==> src/rtl/sram_pkg.sv <==
// sram_pkg: state encoding and default parameter constants shared by the SRAM block.
`default_nettype none

package sram_pkg;

  typedef enum logic [0:0] {
    ST_INIT  = 1'b0,
    ST_READY = 1'b1
  } state_t;

  localparam int DEF_DATA_W = 16;
  localparam int DEF_ADDR_W = 4;

  function automatic int bytes_of(input int width);
    return width / 8;
  endfunction

endpackage

`default_nettype wire

==> src/rtl/sp_sram_core.sv <==
// sp_sram_core: single-port storage array with byte-enable write and registered read.
`default_nettype none

module sp_sram_core #(
  parameter int DATA_W = 16,
  parameter int ADDR_W = 4,
  parameter int DEPTH  = 16
) (
  input  logic                  clk,
  input  logic                  rst,
  input  logic [ADDR_W-1:0]     addr,
  input  logic                  we,
  input  logic [DATA_W-1:0]     wdata,
  input  logic [DATA_W/8-1:0]   be,
  input  logic                  re,
  input  logic                  rzero,
  output logic [DATA_W-1:0]     dout,
  output logic                  dout_valid
);

  localparam int NB = DATA_W / 8;

  logic [DATA_W-1:0] mem [DEPTH];

  // Contents are never reset; they are defined by the initialisation sweep.
  always_ff @(posedge clk) begin
    if (we) begin
      for (int i = 0; i < NB; i++) begin
        if (be[i]) begin
          mem[addr][8*i +: 8] <= wdata[8*i +: 8];
        end
      end
    end
  end

  // rzero marks an out-of-range address, so mem is only indexed when in range.
  always_ff @(posedge clk or posedge rst) begin
    if (rst) begin
      dout       <= '0;
      dout_valid <= 1'b0;
    end else begin
      dout_valid <= re;
      if (re) begin
        dout <= rzero ? '0 : mem[addr];
      end
    end
  end

endmodule

`default_nettype wire

==> src/rtl/param_sp_sram.sv <==
// param_sp_sram: parameterised single-port SRAM with init sweep, clear, and range check.
`default_nettype none

module param_sp_sram
  import sram_pkg::*;
#(
  parameter int                DATA_W   = DEF_DATA_W,
  parameter int                ADDR_W   = DEF_ADDR_W,
  parameter int                DEPTH    = 2**ADDR_W,
  parameter logic [DATA_W-1:0] INIT_VAL = '0
) (
  input  logic                  clk,
  input  logic                  rst,
  input  logic                  en,
  input  logic                  w_r,
  input  logic [ADDR_W-1:0]     addr,
  input  logic [DATA_W-1:0]     din,
  input  logic [DATA_W/8-1:0]   be,
  input  logic                  clr,
  output logic [DATA_W-1:0]     dout,
  output logic                  dout_valid,
  output logic                  busy
);

  localparam int                NB      = bytes_of(DATA_W);
  localparam logic [ADDR_W-1:0] LAST    = ADDR_W'(DEPTH - 1);
  localparam logic [ADDR_W:0]   DEPTH_L = (ADDR_W + 1)'(DEPTH);

  state_t            state, state_nxt;
  logic [ADDR_W-1:0] cnt, cnt_nxt;

  logic              in_range;
  logic              accept;
  logic [ADDR_W-1:0] core_addr;
  logic              core_we;
  logic [DATA_W-1:0] core_wdata;
  logic [NB-1:0]     core_be;
  logic              core_re;

  always_ff @(posedge clk or posedge rst) begin
    if (rst) begin
      state <= ST_INIT;
      cnt   <= '0;
    end else begin
      state <= state_nxt;
      cnt   <= cnt_nxt;
    end
  end

  // The counter returns to 0 on leaving INIT so a later clr restarts cleanly.
  always_comb begin
    state_nxt = state;
    cnt_nxt   = cnt;
    case (state)
      ST_INIT: begin
        if (cnt == LAST) begin
          state_nxt = ST_READY;
          cnt_nxt   = '0;
        end else begin
          cnt_nxt = cnt + 1'b1;
        end
      end
      ST_READY: begin
        if (clr) begin
          state_nxt = ST_INIT;
          cnt_nxt   = '0;
        end
      end
      default: begin
        state_nxt = ST_INIT;
        cnt_nxt   = '0;
      end
    endcase
  end

  assign busy     = (state == ST_INIT);
  assign in_range = ({1'b0, addr} < DEPTH_L);
  assign accept   = (state == ST_READY) && en && !clr;

  // During INIT the sweep owns the array port; user requests are ignored.
  assign core_addr  = busy ? cnt : addr;
  assign core_we    = busy || (accept && w_r && in_range);
  assign core_wdata = busy ? INIT_VAL : din;
  assign core_be    = busy ? {NB{1'b1}} : be;
  assign core_re    = accept && !w_r;

  sp_sram_core #(
    .DATA_W (DATA_W),
    .ADDR_W (ADDR_W),
    .DEPTH  (DEPTH)
  ) u_core (
    .clk        (clk),
    .rst        (rst),
    .addr       (core_addr),
    .we         (core_we),
    .wdata      (core_wdata),
    .be         (core_be),
    .re         (core_re),
    .rzero      (!in_range),
    .dout       (dout),
    .dout_valid (dout_valid)
  );

endmodule

`default_nettype wire

==> config.mk <==
export PLATFORM = asap7
export DESIGN_NAME = param_sp_sram
export DESIGN_NICKNAME = d
export VERILOG_FILES = /design/src/rtl/sram_pkg.sv /design/src/rtl/sp_sram_core.sv /design/src/rtl/param_sp_sram.sv
export SDC_FILE = /design/constraint.sdc
export NUM_CORES = 1
export LEC_CHECK = 0
export ABC_CLOCK_PERIOD_IN_PS = 360
export BUFFER_PORTS_ARGS = -buffer_cell BUFx3_ASAP7_75t_R
export CAP_MARGIN = 10
export CELL_PAD_IN_SITES_DETAIL_PLACEMENT = 1
export CELL_PAD_IN_SITES_GLOBAL_PLACEMENT = 1
export CORE_AREA = 1 1 20.7 20.9
export CORNER = TC
export DETAILED_ROUTE_END_ITERATION = 10
export DIE_AREA = 0 0 21.7 21.9
export GPL_ROUTABILITY_DRIVEN = 1
export PLACE_DENSITY = 0.78
export SLEW_MARGIN = 25
export SYNTH_ARGS = -nofsm -noshare
export SYNTH_HDL_FRONTEND = slang
export SYNTH_SLANG_ARGS = --single-unit
==> constraint.sdc <==
# times in ps, capacitances in fF
create_clock -name clk -period 360 [get_ports clk]
set_clock_uncertainty 5 [all_clocks]
set_input_delay 72 -clock clk [delete_from_list [all_inputs] [get_ports clk]]
set_output_delay 72 -clock clk [all_outputs]
set_load 2 [all_outputs]
==> impl_metrics.ini, run 1 <==
[clocking]
clock-sinks = 278
clk_path_buf_depth = 3
tritoncts = built
clk_latency_ps = 96
cts_root_buf = BUFx4
path_clk_slew_ps = 16
cts_buffers = 35
cts_htree_levels = 2

[worst_setup_path]
worstSetupPathType = reg2reg
slowest_stage = DFFASRHQNx1
worstPathArrival_ps = 427
crit_fanout = 22
end_kind = flip-flop
cp_cell_sequence = OR3x2 -> NAND2x2 -> BUFx3 -> AOI22x1 -> OA211x2 -> OAI22x1 -> OA31x2
startpoint_type = flip-flop
required_ps = 429
critPathMaxStageDelay_ps = 84

[final_layout]
design_area_um2 = 207
fillerInstances = 2534
final_nets = 1525
fin_cells = 1668
drive_gt1_share_pct = 27.6
post-route-util_pct = 53.6
area_delta_synth_final_pct = 8.02
antenna_cells = 0

[timing]
fmax_ghz = 2.80
max-slew-margin-rel_pct = 67.8
fin_crit_ps = 357
drv_slew = 0
fin_ws_ps = 2.81
hold_ws_ps = 12.2
rsz0062_at_grt = yes
worstMarginPinSlew_ps = 103
final-hold-violation-count = 0
min_period_over_period_pct = 99.2
setup_violations = 0

[yosys]
synth_xor_area_share_pct = 0.167
synth_comb_area_leader = compound AO/OA/AOI/OAI gates
synth-simple-area-share_pct = 17.1
synth_fa_ha_area_share_pct = 0
synth_cell_type_count = 34
yosysSeqAreaShare_pct = 43.2
ys_warn_count = 1
syn_avg_cell_area_um2 = 0.133
yosys_register_bits = 278
ys.flop_type = DFFHQNx1
synthCells = 1443
ys_async_sr_fraction_pct = 7.91
synth_area_um2 = 192
synth_compound_area_share_pct = 29.2

[route]
wl_per_cell_um = 2.65
drc = 0
vias = 13314
ant_nets = 0
dr.first_iter.drc_count = 301
drt-total-wl_um = 4420
route.m4.wl_um = 436
wl_m3_um = 1990
m2Wirelength_um = 1910
via_per_inst = 7.98
dr.pass1.iters = 4

[placement]
placed_cell_area_um2 = 197
port-buffer-count = 44
dp.cells = 1593
pre_cts_slack_ps = 12.6
place_hpwl_um = 2920
gp_congestion = 0.572

[grt]
grtUsageTotal_pct = 11.0
grt-ovfl-total = 0
grt_pass1_vias = 12194
grt_max_degree = 50
grt_pass1_wl_um = 6710

[power]
cellPowerDensity_nw_per_um2 = 26500
ir_drop_uv = 7900
power_leakage_nw = 188

[min_path]
hp-class = in2reg

[floorplan]
num_rows = 73
die_w_um = 21.7
io_pins = 45
core_um2 = 387
start_util_pct = 49.6
die_h_um = 21.9
die_area_um2 = 475

[run_status]
outcome = finished, final reports clean

[job]
drv_cap = 0
-- routing by layer --
| metal | GRT usage [%] | part of all wire (%) | vias up |
|---|---|---|---|
| M1 | - | - | 5033 |
| M4 | 2.24 | 9.9 | 79 |
| M6 | 0 | 0 | 0 |
| M3 | 20.7 | 45 | 793 |
| M2 | 29.0 | 43 | 7409 |
| M7 | 0 | 0 | - |
| M5 | 1.78 | 1.7 | 0 |
-- per-stage QoR --
stage,power [mW],setup TNS [ps]
2_1_floorplan,4.37,0
3_3_place_gp,4.67,0
3_5_place_dp,4.70,0
4_1_cts,5.47,0
5_1_grt,5.67,-13.8
6_report,5.50,0
-- kinds of logic after synthesis --
logic type             after synthesis
AO/OA/AOI/OAI                      513
flip-flops                         278
buffers and inverters              289
AND/OR/NAND/NOR                    360
XOR/XNOR                             2
other                                1
-- where the power goes --
group | leakage, nW | switching (mW) | internal [mW]
Sequential | 61.6 | 0.297 | 1.78
Combinational | 114 | 1.39 | 1.25
Clock | 11.6 | 0.332 | 0.450
Total | 188 | 2.02 | 3.48
-- cells in the final DEF (no fill, tap or decap), types with 2 or more instances in the layout --
cell         count
NOR2x1         100
TIEHIx1         22
BUFx8           33
OR3x1           29
OA211x2         70
AO21x1         222
BUFx3          100
OA31x2          16
OA21x2         104
BUFx4            5
OR4x1           13
XNOR2x2          2
OAI22x1         32
NOR3x1           2
BUFx6f          27
AO32x1           2
BUFx4f           7
BUFx2           17
INVx1          143
BUFx10           9
DFFHQNx1       256
AND2x2          19
OAI21x1          4
AND4x1          58
AOI21x1          3
AND3x1          13
DFFASRHQNx1     22
INVx3            3
AOI22x1         59
NAND2x1        121
-- cells in the mapped netlist (13+ instances only) --
cell | number | share of area, %
OA31x2 | 16 | 1.8
DFFASRHQNx1 | 22 | 4.3
OA211x2 | 70 | 4.3
AND2x2 | 19 | 0.87
OAI22x1 | 32 | 2.4
NOR2x1 | 100 | 4.6
AOI22x1 | 59 | 4.5
NAND2x1 | 121 | 5.5
BUFx3 | 44 | 2.0
AND3x1 | 13 | 0.59
BUFx6f | 20 | 1.5
AO21x1 | 222 | 10
OA21x2 | 104 | 5.5
OR3x1 | 29 | 1.3
BUFx2 | 66 | 2.5
AND4x1 | 58 | 3.1
DFFHQNx1 | 256 | 39
INVx1 | 143 | 3.3
OR4x1 | 13 | 0.69
-- final cells by class --
class / instances / area (um2) / share of cell area (%)
Sequential cell: 278 / 83.0 / 40.0
Inverter: 146 / 6.47 / 3.12
Clock buffer: 59 / 8.69 / 4.19
Tie cell: 22 / 0.962 / 0.464
Tap cell: 146 / 4.26 / 2.05
Clock inverter: 2 / 0.146 / 0.0703
Timing Repair Buffer: 140 / 14.6 / 7.04
Multi-Input combinational cell: 875 / 89.3 / 43.1
-- flip-flops by register name, indices dropped and copies added, names as in the netlist --
name	cells
cnt	4
state	1
u_core.dout	16
u_core.dout_valid	1
u_core.mem	256
-- critical path: cells and delay by family, from the launching register on --
family / cells / cell delay, ps
AO/OA/AOI/OAI: 4 / 115
buffers and inverters: 1 / 46
flip-flops: 1 / 84
AND/OR/NAND/NOR: 2 / 75
-- worst paths after layout --
path	start	end	slack, ps	cells after the start
setup / recovery	state$_DFF_PP0_	u_core.dout[15]$_DFFE_PP0P_	3	7
hold / removal	clr	cnt[3]$_DFFE_PP0P_	12	4
setup reg to reg	state$_DFF_PP0_	u_core.dout[15]$_DFFE_PP0P_	3	7
hold reg to reg	u_core.mem[10][14]$_DFFE_PP_	u_core.mem[10][14]$_DFFE_PP_	60	2
max in group asynchronous	rst	u_core.dout[9]$_DFFE_PP0P_	253	7
min in group asynchronous	rst	state$_DFF_PP0_	22	5
-- repair_timing --
item | in CTS | in global routing
hold buffers | 1 | 3
gates resized for setup | 0 | 10
hold endpoints to repair | 5 | 9
setup endpoints to repair | 0 | 23
setup buffers | 0 | 7
Note: power is estimated with default switching activity, not from simulation.
==> run 2: changes to the inputs <==
--- a/config.mk
+++ b/config.mk
@@ -8,12 +8,10 @@
 export ABC_CLOCK_PERIOD_IN_PS = 360
 export BUFFER_PORTS_ARGS = -buffer_cell BUFx3_ASAP7_75t_R
 export CAP_MARGIN = 10
-export CELL_PAD_IN_SITES_DETAIL_PLACEMENT = 1
-export CELL_PAD_IN_SITES_GLOBAL_PLACEMENT = 1
-export CORE_AREA = 1 1 20.7 20.9
+export CORE_AREA = 1 1 18.8 19
 export CORNER = TC
 export DETAILED_ROUTE_END_ITERATION = 10
-export DIE_AREA = 0 0 21.7 21.9
+export DIE_AREA = 0 0 19.8 20
 export GPL_ROUTABILITY_DRIVEN = 1
 export PLACE_DENSITY = 0.78
 export SLEW_MARGIN = 25
==> run 2 against run 1 <==
- flip-flop and latch count did not move
- clock power is 1% lower
- total power fell by 1.2%
- wire length fell by 13%
- cell area fell by 0.91%
- non-clock buffer count down 18
- via count is 2.3% lower
- final cell count fell by 1.9%
- die area down 17%
- critical endpoint is now u_core.dout[6]$_DFFE_PP0P_
- largest cell class unchanged
==> impl_metrics.ini, run 2 (synthesized netlist as in run 1, its figures left out) <==
[final_layout]
final_common_cell = DFFHQNx1
drive_gt1_share_pct = 26.8
post-route-util_pct = 64.9
fillerInstances = 1605
multi_input_area_um2 = 89.3
antenna_cells = 0
top_register = u_core.mem
seqCellArea_um2 = 83.0
reg_top3 = u_core.mem x256, u_core.dout x16, cnt x4
final_nets = 1506
largest_reg_flops = 256
fin_cells = 1637
final_cell_mix = DFFHQNx1 (256), AO21x1 (222), INVx1 (143), NAND2x1 (121), OA21x2 (104)
area_delta_synth_final_pct = 7.04

[grt]
grt_max_degree = 57
grt_pass1_vias = 11527
grt-ovfl-total = 0
grt_pass1_wl_um = 6010
grtUsageTotal_pct = 11.6

[worst_setup_path]
slowest_stage = DFFASRHQNx1
required_ps = 427
reg2reg_depth = 8
worstSetupPathType = reg2reg
critPathMaxStageDelay_ps = 72
cp_cell_sequence = BUFx3 -> NOR2x1 -> NAND2x1 -> BUFx6f -> AO21x1 -> OA211x2 -> OAI22x1 -> OA31x2
end_kind = flip-flop
crit_fanout = 56
worstPathArrival_ps = 422
r2r_slack_ps = 5
worstReg2RegEnd = u_core.dout[6]$_DFFE_PP0P_
startpoint_type = flip-flop
rr_startpoint = cnt[0]$_DFFE_PP0P_

[route]
dr.first_iter.drc_count = 249
drc = 0
wl_per_cell_um = 2.34
vias = 13007
ant_nets = 0
via_per_inst = 7.95
dr.pass1.iters = 6
drt-total-wl_um = 3840

[clocking]
clk_path_buf_depth = 3
cts_buffers = 34
cts_htree_levels = 2
path_clk_slew_ps = 16
cts-resized-gates = 0
cts_root_buf = BUFx4
clock-sinks = 278
tritoncts = built
clk_latency_ps = 94

[timing]
rsz0062_at_grt = yes
min_period_over_period_pct = 98.5
setup_violations = 0
worstMarginPinSlew_ps = 103
fin_crit_ps = 355
fmax_ghz = 2.82
drv_slew = 0
max-slew-margin-rel_pct = 67.7
final-hold-violation-count = 0

[floorplan]
start_util_pct = 60.7
io_pins = 45
core_um2 = 317
die_h_um = 20
die_w_um = 19.8
die_area_um2 = 396
num_rows = 66

[placement]
place_hpwl_um = 2540
dp.cells = 1568
gp_congestion = 0.569
port-buffer-count = 44

[run_status]
outcome = finished, final reports clean

[power]
ir_drop_uv = 8880
power_mw = 5.44
power_leakage_nw = 185
cellPowerDensity_nw_per_um2 = 26500

[job]
drv_cap = 0

[min_path]
hp-class = in2async
-- run 2: power breakdown --
part | internal [mW] | switching, mW | leakage, nW
clock | 0.450 | 0.321 | 11.5
combinational | 1.24 | 1.36 | 112
sequential | 1.78 | 0.290 | 61.6
-- run 2: worst max path at each step --
stage,start,end,slack [ps],depth (start not counted)
after global routing,state$_DFF_PP0_,u_core.dout[6]$_DFFE_PP0P_,-0.7,8
after global placement,addr[1],u_core.dout[13]$_DFFE_PP0P_,5,8
after floorplan,state$_DFF_PP0_,u_core.dout[5]$_DFFE_PP0P_,25,8
final,cnt[0]$_DFFE_PP0P_,u_core.dout[6]$_DFFE_PP0P_,5,8
after CTS,state$_DFF_PP0_,u_core.dout[15]$_DFFE_PP0P_,14,9
after detailed placement,addr[1],u_core.dout[13]$_DFFE_PP0P_,4,8
-- run 2: repair_timing --
item	in CTS	in global routing
endpoints found under the setup margin	2	1
endpoints found under the hold margin	3	5
hold buffers	1	2
setup buffers	2	0
pin swaps	0	1
-- run 2: final cells by class --
type | count | share of cell area [%]
multi-input combinational | 875 | 43.5
sequential | 278 | 40.4
timing repair buffer | 122 | 6.36
clock buffer | 62 | 4.33
inverter | 146 | 3.14
tap | 132 | 1.87
tie | 22 | 0.468
-- run 2: critical path, delay by kind of cell (launching register included) --
kind / cells / cell delay [ps]
DFF: 1 / 72
and+or+nand+nor: 2 / 44
buffers and inverters: 2 / 76
AOI/OAI and AO/OA: 4 / 122
-- run 2: per-stage QoR --
| step | hold WS, ps | worst slack, ps | TNS (ps) | area (um2) |
|---|---|---|---|---|
| after detailed placement | 59.6 | 3.82 | 0 | 196 |
| after CTS | 12.4 | 14.2 | 0 | 205 |
| after floorplan | 58.0 | 25.4 | 0 | 193 |
| after global placement | 59.2 | 4.75 | 0 | 196 |
| after global routing | 11.2 | -0.749 | -0.749 | 206 |
| final | 14.9 | 5.45 | 0 | 206 |
-- run 2: layer usage --
metal / global-route usage [%] / up-vias / routed length (um)
M3: 21.6 / 837 / 1760
M7: 0 / - / 0
M5: 1.91 / 0 / 69
M1: - / 4997 / -
M2: 30.7 / 7107 / 1550
M6: 0 / 0 / 0
M4: 2.69 / 66 / 457
==> run 3: changes to the inputs <==
--- a/config.mk
+++ b/config.mk
@@ -5,15 +5,16 @@
 export SDC_FILE = /design/constraint.sdc
 export NUM_CORES = 1
 export LEC_CHECK = 0
+export ABC_AREA = 1
 export ABC_CLOCK_PERIOD_IN_PS = 360
 export BUFFER_PORTS_ARGS = -buffer_cell BUFx3_ASAP7_75t_R
 export CAP_MARGIN = 10
-export CORE_AREA = 1 1 18.8 19
+export CORE_AREA = 1 1 19.6 19.8
 export CORNER = TC
 export DETAILED_ROUTE_END_ITERATION = 10
-export DIE_AREA = 0 0 19.8 20
+export DIE_AREA = 0 0 20.6 20.8
 export GPL_ROUTABILITY_DRIVEN = 1
-export PLACE_DENSITY = 0.78
+export PLACE_DENSITY = 0.79
 export SLEW_MARGIN = 25
 export SYNTH_ARGS = -nofsm -noshare
 export SYNTH_HDL_FRONTEND = slang
==> run 3 against run 2 <==
- the flow now finishes with violations (negative setup slack)
- register-to-register slack worse by 24 ps
- worst setup slack got worse by 24 ps
- core utilization is 1.1 points higher
- largest power group unchanged
- highest routed layer unchanged
==> impl_metrics.ini, run 3 <==
[timing]
fin_ws_ps = -18.8
setup_violations = 7
min_period_over_period_pct = 105
drv_slew = 0
hold_ws_ps = 14.3
worstMarginPinSlew_ps = 268
fmax_ghz = 2.64
rsz0062_at_grt = yes
final-hold-violation-count = 0
max-slew-margin-rel_pct = 16.4
fin_crit_ps = 379

[yosys]
yosysTopAreaCellShare_pct = 34.7
ys_warn_count = 1
synth_area_um2 = 215
synthCells = 1565
synth_fa_ha_area_share_pct = 0
yosysSeqAreaShare_pct = 38.5
synth_area_leaders = DFFHQNx1 (35%), OAI21x1 (20%), AOI21x1 (15%), NAND2x1 (11%), DFFASRHQNx1 (3.9%)
ys_async_sr_fraction_pct = 7.91
synth_most_common_cell = OAI21x1
yosys-top-cells-count = OAI21x1 (369), NAND2x1 (281), AOI21x1 (274), DFFHQNx1 (256), BUFx2 (79)
synth_cell_type_count = 24
synth_comb_area_leader = compound AO/OA/AOI/OAI gates
synth_xor_area_share_pct = 0
syn_avg_cell_area_um2 = 0.138
ys.flop_type = DFFHQNx1
yosys_register_bits = 278
yosys.area.top_type = DFFHQNx1
synth-simple-area-share_pct = 18.5
synth_compound_area_share_pct = 37.2

[worst_setup_path]
startpoint_type = flip-flop
critPathMaxStageDelay_ps = 65
cp_cell_sequence = BUFx3 -> INVx5 -> NAND2x2 -> BUFx6f -> AO21x1 -> AO21x1 -> NAND2x1 -> AOI21x1 -> AOI21x1
required_ps = 428
worstSetupPathType = reg2reg
end_kind = flip-flop
slowest_stage = DFFASRHQNx1
worstPathArrival_ps = 446
crit_fanout = 60

[floorplan]
die_h_um = 20.8
core_um2 = 345
die_area_um2 = 428
io_pins = 45
start_util_pct = 62.4
die_w_um = 20.6
num_rows = 69

[route]
drt-total-wl_um = 4330
wl_per_cell_um = 2.48
via_per_inst = 8.06
ant_nets = 0
m2Wirelength_um = 1710
dr.pass1.iters = 4
drc = 0
wl_m3_um = 2120
route.m4.wl_um = 406
dr.first_iter.drc_count = 242
vias = 14098

[placement]
place_hpwl_um = 2880
placed_cell_area_um2 = 219
port-buffer-count = 44
dp.cells = 1685
gp_congestion = 0.567

[final_layout]
fin_cells = 1749
post-route-util_pct = 66.0
reg_top3 = u_core.mem x256, u_core.dout x16, cnt x4
final_nets = 1618
drive_gt1_share_pct = 13.5
top_register = u_core.mem
area_delta_synth_final_pct = 5.80
antenna_cells = 0
final_cell_mix = OAI21x1 (369), NAND2x1 (281), AOI21x1 (274), DFFHQNx1 (256), BUFx3 (72)
fillerInstances = 1816
final_common_cell = OAI21x1
design_area_um2 = 228
largest_reg_flops = 256

[grt]
grtUsageTotal_pct = 12.3
grt_max_degree = 115
grt_pass1_vias = 12662
grt-ovfl-total = 0
grt_pass1_wl_um = 6780

[clocking]
cts_buffers = 35
cts_htree_levels = 2
cts_root_buf = BUFx4
path_clk_slew_ps = 17
clock-sinks = 278
tritoncts = built
clk_latency_ps = 95
clk_path_buf_depth = 3

[power]
power_leakage_nw = 201
cellPowerDensity_nw_per_um2 = 21000
power_mw = 4.78
ir_drop_uv = 8910

[job]
drv_cap = 0

[run_status]
violations = negative setup slack
outcome = complete, but fails checks

[min_path]
hp-class = in2async
run 3: cell count changes after synthesis, sizes merged, moves of 28 or more:
cell   before  now
OAI21       4  369
AOI21       3  274
AO21      222   53
NAND2     122  286
INV       146   36
OA21      104    3
OA211      70    0
AOI22      59    0
AND4       58    0
OAI22      32    0
OR3        30    0
NOR2      100   71
AND2       20   48
run 3: final timing paths:
| path | from | endpoint | slack [ps] | depth (start not counted) |
|---|---|---|---|---|
| worst max-delay path | state$_DFF_PP0_ | u_core.dout[9]$_DFFE_PP0P_ | -19 | 9 |
| worst min-delay path | rst | u_core.dout[2]$_DFFE_PP0P_ | 14 | 4 |
| worst max register to register | state$_DFF_PP0_ | u_core.dout[9]$_DFFE_PP0P_ | -19 | 9 |
| worst min register to register | u_core.mem[10][6]$_DFFE_PP_ | u_core.mem[10][6]$_DFFE_PP_ | 47 | 1 |
| max in group asynchronous | rst | u_core.dout[14]$_DFFE_PP0P_ | 273 | 5 |
| min in group clk | clr | cnt[1]$_DFFE_PP0P_ | 18 | 4 |
run 3: what timing repair did:
| action | CTS | global route |
|---|---|---|
| setup buffers | 0 | 1 |
| hold buffers | 1 | 2 |
| gates resized for setup | 0 | 1 |
| hold endpoints to repair | 1 | 4 |
| setup endpoints to repair | 0 | 8 |
run 3: layout make-up:
type | count | area (um2) | share of cell area (%)
timing repair buffer | 95 | 10.2 | 4.50
tie | 22 | 0.962 | 0.422
sequential | 278 | 83.0 | 36.4
multi-input combinational | 1123 | 120 | 52.6
tap | 138 | 4.02 | 1.77
clock buffer | 57 | 7.96 | 3.49
inverter | 36 | 1.76 | 0.774
run 3: critical path, delay by kind of cell, from the launching register on:
kind	cells	cell delay [ps]
compound gates	4	107
buf+inv	3	71
flops	1	65
simple gates	2	26
run 3: through the flow:
step,setup WS [ps],setup TNS [ps]
final,-18.8,-54.3
after global routing,-1.74,-6.10
after CTS,17.9,0
after detailed placement,18.6,0
after global placement,20.3,0
after floorplan,11.3,0
run 3: cell families after synthesis:
kind of cell           Yosys count
AOI/OAI and AO/OA              700
buffers and inverters          163
DFF                            278
other                            1
and+or+nand+nor                423
run 3: routing by layer:
layer	vias up	global-route usage (%)	share of wire (%)
M7	-	0	0
M5	0	2.02	2.0
M6	0	0	0
M1	5299	-	-
M3	758	24.7	49
M4	114	2.30	9.4
M2	7927	30.5	40
run 3: report_power, final:
group / internal [mW] / leakage [nW] / total [mW] / switching, mW
logic: 0.671 / 130 / 2.22 / 1.55
clock network: 0.401 / 10.2 / 0.727 / 0.326
registers: 1.54 / 60.9 / 1.83 / 0.289
